$ cat config.mk
export PLATFORM = ihp-sg13g2
export DESIGN_NAME = bcd_serial_addsub
export DESIGN_NICKNAME = d
export VERILOG_FILES = /design/src/rtl/bcd_serial_addsub_pkg.sv /design/src/rtl/bcd_digit_add.sv /design/src/rtl/bcd_serial_addsub.sv
export SDC_FILE = /design/constraint.sdc
export NUM_CORES = 1
export LEC_CHECK = 0
export ABC_CLOCK_PERIOD_IN_PS = 1700
export BUFFER_PORTS_ARGS = -buffer_cell sg13g2_buf_2
export CAP_MARGIN = 25
export CORE_ASPECT_RATIO = 0.75
export CORE_MARGIN = 20
export CORE_UTILIZATION = 52
export DETAILED_ROUTE_END_ITERATION = 16
export HOLD_SLACK_MARGIN = 0.08
export PLACE_DENSITY = 0.77
export SLEW_MARGIN = 30
export SYNTH_ARGS = -nofsm -noshare
export SYNTH_HDL_FRONTEND = slang
export SYNTH_HIERARCHICAL = 1
export SYNTH_SLANG_ARGS = --single-unit
$ cat constraint.sdc
create_clock -name clk -period 1.7 [get_ports clk]
set_clock_uncertainty 0.1 [all_clocks]
set_input_delay 0.085 -clock clk [delete_from_list [all_inputs] [get_ports clk]]
set_output_delay 0.085 -clock clk [all_outputs]
set_load 0.02 [all_outputs]
$ cat src/rtl/bcd_serial_addsub_pkg.sv
// Shared definitions for the digit-serial BCD adder/subtractor.
// Holds the FSM encoding, BCD constants and the 9's-complement helper.
package bcd_serial_addsub_pkg;

    typedef enum logic [1:0] {
        ST_IDLE = 2'd0,
        ST_RUN  = 2'd1,
        ST_DONE = 2'd2
    } state_t;

    localparam logic [3:0] BCD_NINE = 4'd9;
    localparam logic [3:0] BCD_CORR = 4'd6;

    function automatic logic [3:0] nines_comp(input logic [3:0] d);
        return BCD_NINE - d;
    endfunction

endpackage

$ cat src/rtl/bcd_digit_add.sv
// Single-digit BCD adder, purely combinational (zero latency).
// No handshake; the result follows the inputs within the same cycle.
module bcd_digit_add
    import bcd_serial_addsub_pkg::*;
(
    input  logic [3:0] a,
    input  logic [3:0] b,
    input  logic       cin,
    output logic [3:0] sum,
    output logic       cout
);

    logic [4:0] raw;

    always_comb begin
        raw  = {1'b0, a} + {1'b0, b} + {4'd0, cin};
        sum  = raw[3:0];
        cout = 1'b0;
        if (raw > {1'b0, BCD_NINE}) begin
            sum  = raw[3:0] + BCD_CORR;
            cout = 1'b1;
        end
    end

endmodule

$ cat src/rtl/bcd_serial_addsub.sv
// DIGITS-wide BCD add/subtract, one digit per cycle; done arrives DIGITS+1 cycles after start.
// start is ignored while busy (RUN or DONE); there is no queuing of requests.
module bcd_serial_addsub
    import bcd_serial_addsub_pkg::*;
#(
    parameter int DIGITS = 4
) (
    input  logic                  clk,
    input  logic                  rst,
    input  logic                  start,
    input  logic                  sub,
    input  logic                  cin,
    input  logic [4*DIGITS-1:0]   a,
    input  logic [4*DIGITS-1:0]   b,
    output logic [4*DIGITS-1:0]   sum,
    output logic                  cout,
    output logic                  busy,
    output logic                  done,
    output logic                  invalid
);

    localparam int W  = 4 * DIGITS;
    localparam int IW = $clog2(DIGITS + 1);

    state_t          state, state_nxt;
    logic [W-1:0]    a_sh, b_sh, acc, b_cap;
    logic [IW-1:0]   idx;
    logic            carry, inv_lat, inv_in, digits_done;
    logic [3:0]      dsum;
    logic            dcout;

    // Validation uses the raw operands; complementing only affects the adder path.
    always_comb begin
        inv_in = 1'b0;
        b_cap  = '0;
        for (int i = 0; i < DIGITS; i++) begin
            if (a[4*i +: 4] > BCD_NINE || b[4*i +: 4] > BCD_NINE)
                inv_in = 1'b1;
            b_cap[4*i +: 4] = sub ? nines_comp(b[4*i +: 4]) : b[4*i +: 4];
        end
    end

    assign digits_done = (idx == IW'(DIGITS));

    bcd_digit_add u_digit (
        .a    (a_sh[3:0]),
        .b    (b_sh[3:0]),
        .cin  (carry),
        .sum  (dsum),
        .cout (dcout)
    );

    always_ff @(posedge clk or posedge rst) begin
        if (rst) state <= ST_IDLE;
        else     state <= state_nxt;
    end

    always_comb begin
        state_nxt = state;
        case (state)
            ST_IDLE: if (start)       state_nxt = ST_RUN;
            ST_RUN:  if (digits_done) state_nxt = ST_DONE;
            ST_DONE:                  state_nxt = ST_IDLE;
            default:                  state_nxt = ST_IDLE;
        endcase
    end

    always_comb begin
        busy = (state == ST_RUN) || (state == ST_DONE);
        done = (state == ST_DONE);
    end

    always_ff @(posedge clk or posedge rst) begin
        if (rst) begin
            a_sh    <= '0;
            b_sh    <= '0;
            acc     <= '0;
            idx     <= '0;
            carry   <= 1'b0;
            inv_lat <= 1'b0;
            sum     <= '0;
            cout    <= 1'b0;
            invalid <= 1'b0;
        end else begin
            case (state)
                ST_IDLE: if (start) begin
                    a_sh    <= a;
                    b_sh    <= b_cap;
                    carry   <= sub | cin;
                    acc     <= '0;
                    idx     <= '0;
                    inv_lat <= inv_in;
                end
                ST_RUN: if (!digits_done) begin
                    // Digits enter at the top so digit 0 lands at the bottom after DIGITS shifts.
                    a_sh  <= a_sh >> 4;
                    b_sh  <= b_sh >> 4;
                    acc   <= (acc >> 4) | (W'(dsum) << (W - 4));
                    carry <= dcout;
                    idx   <= idx + 1'b1;
                end else begin
                    sum     <= inv_lat ? '0 : acc;
                    cout    <= inv_lat ? 1'b0 : carry;
                    invalid <= inv_lat;
                end
                default: ;
            endcase
        end
    end

endmodule

==> results.txt, run 1 <==
Status: finished with violations
Failing checks: fanout limit
Pin count of the biggest net entering global routing: 17
Xor/xnor share of the synthesized area: 2.58%
Metal4 wire len: 742 um
All-Layer GR Usage: 7.86%
DIE WIDTH: 177 um
Vias: 3548
Setup Viol. Count Final: 0
Multi-input gate area: 3250 um2
Vias/cell: 6.21
Switching power: 2.30 mW
Clock network fraction of total power: 14.9%
Mapped Area: 7320 um2
CTS tree: done
Syn Nets: 453
Largest family of logic cells by synthesized area: simple AND/OR/NAND/NOR gates
Unrepaired setup endpoints after global routing: false
Critical Path Sink Type: flop
Cell-internal power: 5.61 mW
Sw Share: 29.1%
DRT Wirelength: 14400 um
Core area: 13400 um2
Leak: 344 nW
Hold Vio Cnt, Final: 0
Startpoint Class: input pin
Register Area: 3580 um2
Clock latency on the worst-skew pair: 0.33 ns
Yosys top cell area share: 48.9%
Layout Nets: 603
Slowest Stage Delay on Critical Path: 0.40 ns
# hold bufs at CTS: 51
Post-cts sizing count: 0
Clock Tree Root: buf_4
Layout Cells excl Fill: 571
Syn Area/Cell: 17.6 um2
Worst slew pin tran: 0.243 ns
Post-synthesis compound-gate area fraction: 15.1%
Largest delay share family, worst path: buffers and inverters
DR iter-0 viols: 234
Crit-path cells: dlygate4sd3_1 > buf_2 > nand2_1 > xor2_1 > dlygate4sd3_1 > nor3_1 > dlygate4sd3_1 > a21o_1
Wirelength per Cell: 25.2 um
Fmax: 0.636 GHz
Sequential share of power: 46.8%
Crit-path most repeated cell: dlygate4sd3_1
Worst Hold Class: input pin to flop
HPWL Detailed: 10300 um
H-tree levels: 4
Post-DRT Antenna Nets: 0
Layout cell share with drive strength beyond 1: 15.1%
First-pass GRT wire length: 23000 um
Die area: 25300 um2
Well tap count: 0
Slowest cell on the critical path: dlygate4sd3_1
Crit-path max FO: 5
WL Metal3: 6150 um
Primary FF master, synth: dfrbpq_1
Placed insts: 496
Routed Metal2 length: 7440 um
Yosys reg bits: 73
Grt ovf: 0
Setup CP Type: input pin to flop
Power per cell area: 872 nW/um2
Required time worst endpoint: 1.81 ns
Chip Height: 143 um
Fin. max-slew vios: 0
Crit path arrival time: 1.68 ns
Syn Inst Count: 416
First-pass iteration count of the detailed router: 4
Starting Density: 54.4%
Cell with the most instances after synthesis: dfrbpq_1
Buf+Inv Stages, Crit Path: 4
Max-slew headroom: 90.3%
GP Congestion: 0.595
Clock transition at the registers of the reported paths: 0.03 ns
Clk buf depth: 2
Number of global-route vias before repair: 3640
Clock sink count: 73
Combinational Power Share: 38.3%
Biggest area consumer among synthesized cells: dfrbpq_1
Simple-gate area share of the yosys netlist: 16.3%
Mux cell area share after synthesis: 10.4%
Area grow syn2layout: 24.0%
Distinct cells, synth: 30
Max-fanout violation count: 1
Inserted Clock Buffers: 17
Diode count: 0
Post-route setup TNS: 0 ns
Initial antenna violation count: 0
Synth area leaders: dfrbpq_1 (49%), mux2_1 (10%), o21ai_1 (6.8%)
Syn. warnings: 4
Fin crit period: 1.57 ns
Fillers: 623
Num rows: 26
Number of remaining DRC errors: 0
Worst vdd ir: 0.0152 V
DR top layer: Metal5
I/O pins: 57
Post-CTS Setup Bufs: 0
Commonest cells post-synth: dfrbpq_1 (73), o21ai_1 (55), nand2_1 (51)
IO Port Bufs: 56
Period Utilization, post-route: 92.5%
Part of the Yosys area used for sequential elements: 48.9%
Max-cap violations: 0
[kinds of logic (layout without fill, tap and decap cells)]
| kind of cell | Yosys count | in the layout |
|---|---|---|
| AND/OR/NAND/NOR | 137 | 137 |
| flip-flops | 73 | 73 |
| AO/OA/AOI/OAI | 108 | 108 |
| buffers and inverters | 43 | 198 |
| multiplexers | 42 | 42 |
| XOR/XNOR | 13 | 13 |
[placed cells by master (no fill, tap or decap), types with 9 or more instances in the layout]
cell type      instances
dfrbpq_1              73
buf_2                 58
o21ai_1               55
nand2_1               51
dlygate4sd3_1         51
buf_1                 48
mux2_1                42
a21o_1                27
and2_1                25
inv_1                 22
a21oi_1               17
buf_8                 16
nor3_1                12
nand3_1                9
[sequential cells by signal, indices dropped and copies added (netlist names)]
register / cells
a_sh: 16
carry: 1
state: 2
cout: 1
acc: 16
sum: 16
idx: 3
invalid: 1
inv_lat: 1
b_sh: 16
[metal layers]
metal	global-route usage, %	vias up
Metal1	-	1810
Metal5	0	-
Metal3	12.2	132
Metal2	19.9	1602
Metal4	0.518	4
[power by group through the flow]
stage	registers [mW]	logic [mW]	clock network (mW)
detailed placement	3.73	2.87	0
global route	3.76	3.30	1.26
floorplan	3.71	2.37	0
CTS	3.71	3.00	1.19
finish	3.71	3.03	1.18
global placement	3.70	2.79	0
[metrics by stage]
stage | util, % | cell area (um2) | worst slack [ns] | hold slack, ns | total power [mW]
floorplan | - | 7320 | 0.0360 | 0.143 | 6.08
global placement | 58.1 | 7810 | 0.277 | 0.173 | 6.49
detailed placement | 58.1 | 7810 | 0.221 | 0.176 | 6.60
CTS | 67.5 | 9070 | 0.178 | 0.0927 | 7.89
global route | 67.5 | 9070 | 0.0784 | 0.137 | 8.32
finish | 67.5 | 9070 | 0.128 | 0.127 | 7.91
[worst min-delay path, delay by kind of cell]
kind,cells,cell delay [ns]
buffers and inverters,1,0.11
AO/OA/AOI/OAI,1,0.09
multiplexers,1,0.12
XOR/XNOR,1,0.11
[final cells by class]
type / count / share of cell area [%]
inverter: 15 / 0.900
clock buffer: 17 / 4.32
timing repair buffer: 159 / 19.1
sequential: 73 / 39.4
multi-input combinational: 300 / 35.8
clock inverter: 7 / 0.420
[final timing paths]
check                             start        to  slack (ns)  cells after the start
worst max-delay path              b[13]  b_sh[14]        0.13                      8
min in group asynchronous           rst      cout        0.36                      3
max in group asynchronous           rst   b_sh[1]        0.59                      5
worst min-delay path                sub   b_sh[8]        0.13                      4
worst min register to register  sum[15]   sum[15]        0.18                      2
worst max register to register    carry   acc[14]        0.16                      8
(Power assumes the default switching activity.)
==> run 2: changes to the inputs <==
- RECOVER_POWER: default -> 25
==> results.txt, run 2 (synthesis results as in run 1) <==
Pwr Total: 7.88 mW (was 7.91 mW)
Vias/cell: 6.25 (was 6.21)
Power per cell area: 872 nW/um2 (about the same)
Slowest cell on the critical path: dlygate4sd3_1 (unchanged)
Placed insts: 496 (unchanged)
Clock Tree Root: buf_4 (unchanged)
Post-route setup TNS: 0 ns (unchanged)
Clock network fraction of total power: 15.0% (was 14.9%)
Crit path arrival time: 1.68 ns (about the same)
Switching power: 2.30 mW (about the same)
DR iter-0 viols: 218 (was 234)
Combinational Power Share: 38.1% (was 38.3%)
Post-DP Area: 7810 um2 (unchanged)
Hold Vio Cnt, Final: 0 (unchanged)
Worst slew pin tran: 0.233 ns (was 0.243 ns)
Number of global-route vias before repair: 3640 (unchanged)
Critical Path Sink Type: flop (unchanged)
GP Congestion: 0.595 (unchanged)
Cell-internal power: 5.58 mW (was 5.61 mW)
Final core occ: 67.2% (was 67.5%)
All-Layer GR Usage: 7.86% (unchanged)
Layout Cells excl Fill: 571 (unchanged)
Initial antenna violation count: 0 (unchanged)
Grt ovf: 0 (unchanged)
Area grow syn2layout: 23.6% (was 24.0%)
Chip Height: 143 um (unchanged)
Startpoint Class: input pin (unchanged)
DIE WIDTH: 177 um (unchanged)
HPWL Detailed: 10300 um (unchanged)
Starting Density: 54.4% (unchanged)
Max-cap violations: 0 (unchanged)
Crit-path max FO: 5 (unchanged)
Well tap count: 0 (unchanged)
First-pass GRT wire length: 23000 um (unchanged)
Sw Share: 29.2% (was 29.1%)
Vias: 3566 (was 3548)
Worst Hold Class: input pin to flop (unchanged)
Post-DRT Antenna Nets: 0 (unchanged)
First-pass iteration count of the detailed router: 4 (unchanged)
H-tree levels: 4 (unchanged)
DRT Wirelength: 14400 um (about the same)
Slowest Stage Delay on Critical Path: 0.40 ns (about the same)
Setup CP Type: input pin to flop (unchanged)
WL Metal3: 6210 um (was 6150 um)
Setup Viol. Count Final: 0 (unchanged)
Diode count: 0 (unchanged)
Leak: 344 nW (about the same)
Number of remaining DRC errors: 0 (unchanged)
Fin. max-slew vios: 0 (unchanged)
Status: finished with violations (unchanged)
Inserted Clock Buffers: 17 (unchanged)
Core area: 13400 um2 (unchanged)
Post-CTS Setup Bufs: 0 (unchanged)
Max-fanout violation count: 1 (unchanged)
IO Port Bufs: 56 (unchanged)
Die area: 25300 um2 (unchanged)
Fillers: 631 (was 623)
Required time worst endpoint: 1.81 ns (about the same)
Failing checks: fanout limit (unchanged)
Clock sink count: 73 (unchanged)
Routed Metal2 length: 7480 um (was 7440 um)
Num rows: 26 (unchanged)
Layout cell share with drive strength beyond 1: 11.9% (was 15.1%)
CTS tree: done (unchanged)
Most common cell after layout, fill and taps aside: dfrbpq_1 (unchanged)
Worst vdd ir: 0.0152 V (about the same)
Layout Nets: 603 (unchanged)
Design area: 9040 um2 (was 9070 um2)
Sequential share of power: 47.0% (was 46.8%)
Clk buf depth: 2 (unchanged)
Crit-path cells: dlygate4sd3_1 > buf_2 > nand2_1 > xor2_1 > dlygate4sd3_1 > nor3_1 > dlygate4sd3_1 > a21o_1 (unchanged)
Fin crit period: 1.57 ns (about the same)
Unrepaired setup endpoints after global routing: false (unchanged)
Metal4 wire len: 723 um (was 742 um)
Most frequent cells in the layout: dfrbpq_1 (73), buf_1 (66), o21ai_1 (55) (was dfrbpq_1 (73), buf_2 (58), o21ai_1 (55))
Max-slew headroom: 90.7% (was 90.3%)
I/O pins: 57 (unchanged)
Crit-path most repeated cell: dlygate4sd3_1 (unchanged)
Pin count of the biggest net entering global routing: 17 (unchanged)
Period Utilization, post-route: 92.4% (was 92.5%)
Wirelength per Cell: 25.3 um (was 25.2 um)
Fmax: 0.637 GHz (was 0.636 GHz)
Clock transition at the registers of the reported paths: 0.03 ns (about the same)
Clock latency on the worst-skew pair: 0.33 ns (about the same)
run 2: what timing repair did:
| item | in CTS | in global routing |
|---|---|---|
| hold buffers | 51 | 0 |
| endpoints found under the setup margin | 0 | 0 |
| resized for setup | 0 | 0 |
| hold endpoints to repair | 37 | 0 |
run 2: cell type report:
| class | count | area, um2 | area share [%] |
|---|---|---|---|
| multi-input cells | 300 | 3250 | 35.9 |
| repair buffers | 159 | 1700 | 18.8 |
| inverters | 15 | 81.6 | 0.903 |
| flip-flops and latches | 73 | 3580 | 39.6 |
| clock inverters | 7 | 38.1 | 0.421 |
| clock buffers | 17 | 392 | 4.33 |
run 2: metal layers:
| layer | vias up | GRT usage [%] | part of all wire [%] |
|---|---|---|---|
| Metal1 | 1810 | - | - |
| Metal2 | 1624 | 19.9 | 52 |
| Metal3 | 132 | 12.2 | 43 |
| Metal4 | 0 | 0.518 | 5.0 |
| Metal5 | - | 0 | 0 |
run 2: final timing paths:
path                              start        to  slack, ns  cells after the start
min in group asynchronous           rst      cout       0.36                      3
worst max-delay path              b[13]  b_sh[14]       0.13                      8
max in group asynchronous           rst   b_sh[1]       0.58                      5
worst min-delay path                sub   b_sh[8]       0.12                      4
worst max register to register    carry   acc[14]       0.17                      8
worst min register to register  sum[15]   sum[15]       0.18                      2
run 2: power groups by stage:
| stage | clock (mW) | combinational (mW) | sequential (mW) |
|---|---|---|---|
| after global placement | 0 | 2.79 | 3.70 |
| after detailed placement | 0 | 2.87 | 3.73 |
| after CTS | 1.19 | 3.00 | 3.71 |
| final | 1.18 | 3.00 | 3.70 |
| after global routing | 1.26 | 3.27 | 3.76 |
| after floorplan | 0 | 2.37 | 3.71 |
run 2: stage by stage:
stage               hold WS (ns)  setup slack, ns
global route               0.137           0.0784
CTS                       0.0927            0.178
detailed placement         0.176            0.221
floorplan                  0.143           0.0360
global placement           0.173            0.277
finish                     0.125            0.130
run 2: worst max-delay path, delay by kind of cell:
family	cells	cell delay [ns]
AOI/OAI and AO/OA	1	0.08
buffers and inverters	4	1.25
and+or+nand+nor	2	0.15
xor gates and xnor gates	1	0.11
==> run 3: changes to the inputs <==
- RECOVER_POWER: 25 -> 100
==> results.txt, run 3 (synthesis results as in run 1) <==
CTS tree: done (unchanged)
Fin crit period: 1.61 ns (was 1.57 ns)
Area grow syn2layout: 23.3% (was 23.6%)
Status: finished with violations (unchanged)
Sw Share: 29.1% (was 29.2%)
Post-route setup TNS: 0 ns (unchanged)
Leak: 344 nW (about the same)
Fin. max-slew vios: 0 (unchanged)
Critical Path Sink Type: flop (unchanged)
Well tap count: 0 (unchanged)
Chip Height: 143 um (unchanged)
Fmax: 0.622 GHz (was 0.637 GHz)
Period Utilization, post-route: 94.5% (was 92.4%)
Crit-path cells: dlygate4sd3_1 > buf_1 > nand2_1 > xor2_1 > dlygate4sd3_1 > nor3_1 > dlygate4sd3_1 > a21o_1 (was dlygate4sd3_1 > buf_2 > nand2_1 > xor2_1 > dlygate4sd3_1 > nor3_1 > dlygate4sd3_1 > a21o_1)
Failing checks: fanout limit (unchanged)
Setup Viol. Count Final: 0 (unchanged)
Wirelength per Cell: 25.3 um (about the same)
Post-DP Area: 7810 um2 (unchanged)
Most common cell after layout, fill and taps aside: dfrbpq_1 (unchanged)
Starting Density: 54.4% (unchanged)
First-pass iteration count of the detailed router: 4 (unchanged)
Layout cell share with drive strength beyond 1: 10.7% (was 11.9%)
First-pass GRT wire length: 23000 um (unchanged)
IO Port Bufs: 56 (unchanged)
Post-DRT Antenna Nets: 0 (unchanged)
Die area: 25300 um2 (unchanged)
HPWL Detailed: 10300 um (unchanged)
Max-cap violations: 0 (unchanged)
Power per cell area: 872 nW/um2 (about the same)
Crit path arrival time: 1.72 ns (was 1.68 ns)
Max-fanout violation count: 1 (unchanged)
Worst vdd ir: 0.0152 V (about the same)
Design area: 9020 um2 (was 9040 um2)
Unrepaired setup endpoints after global routing: false (unchanged)
Num rows: 26 (unchanged)
Slowest Stage Delay on Critical Path: 0.41 ns (was 0.40 ns)
Vias: 3559 (was 3566)
DR iter-0 viols: 221 (was 218)
Pin count of the biggest net entering global routing: 17 (unchanged)
Clock network fraction of total power: 15.0% (about the same)
H-tree levels: 4 (unchanged)
Slowest cell on the critical path: dlygate4sd3_1 (unchanged)
Final worst slack: 0.0936 ns (was 0.130 ns)
DRT Wirelength: 14400 um (about the same)
Inserted Clock Buffers: 17 (unchanged)
Grt ovf: 0 (unchanged)
I/O pins: 57 (unchanged)
Clock Tree Root: buf_4 (unchanged)
All-Layer GR Usage: 7.86% (unchanged)
Hold Vio Cnt, Final: 0 (unchanged)
Max-slew headroom: 84.0% (was 90.7%)
Pwr Total: 7.87 mW (was 7.88 mW)
Cell-internal power: 5.57 mW (was 5.58 mW)
Core area: 13400 um2 (unchanged)
Diode count: 0 (unchanged)
Layout Nets: 603 (unchanged)
Crit-path most repeated cell: dlygate4sd3_1 (unchanged)
Clock latency on the worst-skew pair: 0.33 ns (about the same)
GP Congestion: 0.595 (unchanged)
Final core occ: 67.1% (was 67.2%)
Combinational Power Share: 38.0% (was 38.1%)
Required time worst endpoint: 1.81 ns (about the same)
Most frequent cells in the layout: dfrbpq_1 (73), buf_1 (70), o21ai_1 (55) (was dfrbpq_1 (73), buf_1 (66), o21ai_1 (55))
Switching power: 2.29 mW (was 2.30 mW)
Startpoint Class: input pin (unchanged)
Initial antenna violation count: 0 (unchanged)
Crit-path max FO: 5 (unchanged)
Worst Hold Class: input pin to flop (unchanged)
Setup CP Type: input pin to flop (unchanged)
DIE WIDTH: 177 um (unchanged)
Vias/cell: 6.23 (was 6.25)
Worst slew pin tran: 0.401 ns (was 0.233 ns)
Number of global-route vias before repair: 3640 (unchanged)
Sequential share of power: 47.0% (about the same)
Clock transition at the registers of the reported paths: 0.03 ns (about the same)
Clk buf depth: 2 (unchanged)
Clock sink count: 73 (unchanged)
Number of remaining DRC errors: 0 (unchanged)
Place WS: 0.221 ns (unchanged)
run 3: cell count changes in the layout (fill, tap and decap cells not counted):
cell     previous run  this run
a21oi_1            17        18
a21oi_2             2         1
buf_1              66        70
buf_2              40        36
nor2_1              8         9
nor2_2              3         2
nor2b_1             2         3
nor2b_2             1         0
run 3: repair_timing:
item / 4_1_cts / 5_1_grt
setup endpoints to repair: 0 / 0
setup buffers: 0 / 0
endpoints found under the hold margin: 37 / 0
resized for setup: 0 / 0
hold buffers: 51 / 0
run 3: path summary, 6_finish.rpt:
check	start	depth (start not counted)	slack, ns	to
setup / recovery	b[13]	8	0.09	b_sh[14]
max in group asynchronous	rst	5	0.59	b_sh[1]
hold reg to reg	sum[15]	2	0.18	sum[15]
setup reg to reg	carry	8	0.16	acc[14]
hold / removal	sub	4	0.13	b_sh[8]
min in group asynchronous	rst	3	0.36	cout
run 3: per-layer routing:
layer	GRT usage [%]	up-vias	share of wire, %	wire [um]
Metal5	0	-	0.014	2
Metal4	0.518	2	5.0	717
Metal3	12.2	130	43	6240
Metal2	19.9	1620	52	7460
Metal1	-	1807	-	-
run 3: power groups by stage:
| stage | clock (mW) | sequential [mW] | combinational (mW) |
|---|---|---|---|
| detailed placement | 0 | 3.73 | 2.87 |
| global placement | 0 | 3.70 | 2.79 |
| global route | 1.26 | 3.76 | 3.26 |
| CTS | 1.19 | 3.71 | 3.00 |
| finish | 1.18 | 3.70 | 2.99 |
| floorplan | 0 | 3.71 | 2.37 |
run 3: area by class of cell:
class                   count  area (um2)
clock buffers              17         392
multi-input cells         300        3240
flip-flops and latches     73        3580
clock inverters             7        38.1
repair buffers            159        1700
inverters                  15        81.6
fillers                   637        4420
run 3: stage by stage:
stage | std cells | hold WS [ns]
global placement | 496 | 0.173
CTS | 571 | 0.0927
detailed placement | 496 | 0.176
floorplan | 416 | 0.143
finish | 571 | 0.125
global route | 571 | 0.137
run 3: worst max-delay path, delay by kind of cell:
| family | cells | cell delay (ns) |
|---|---|---|
| compound gates | 1 | 0.08 |
| simple gates | 2 | 0.18 |
| buf+inv | 4 | 1.28 |
| xor+xnor | 1 | 0.11 |
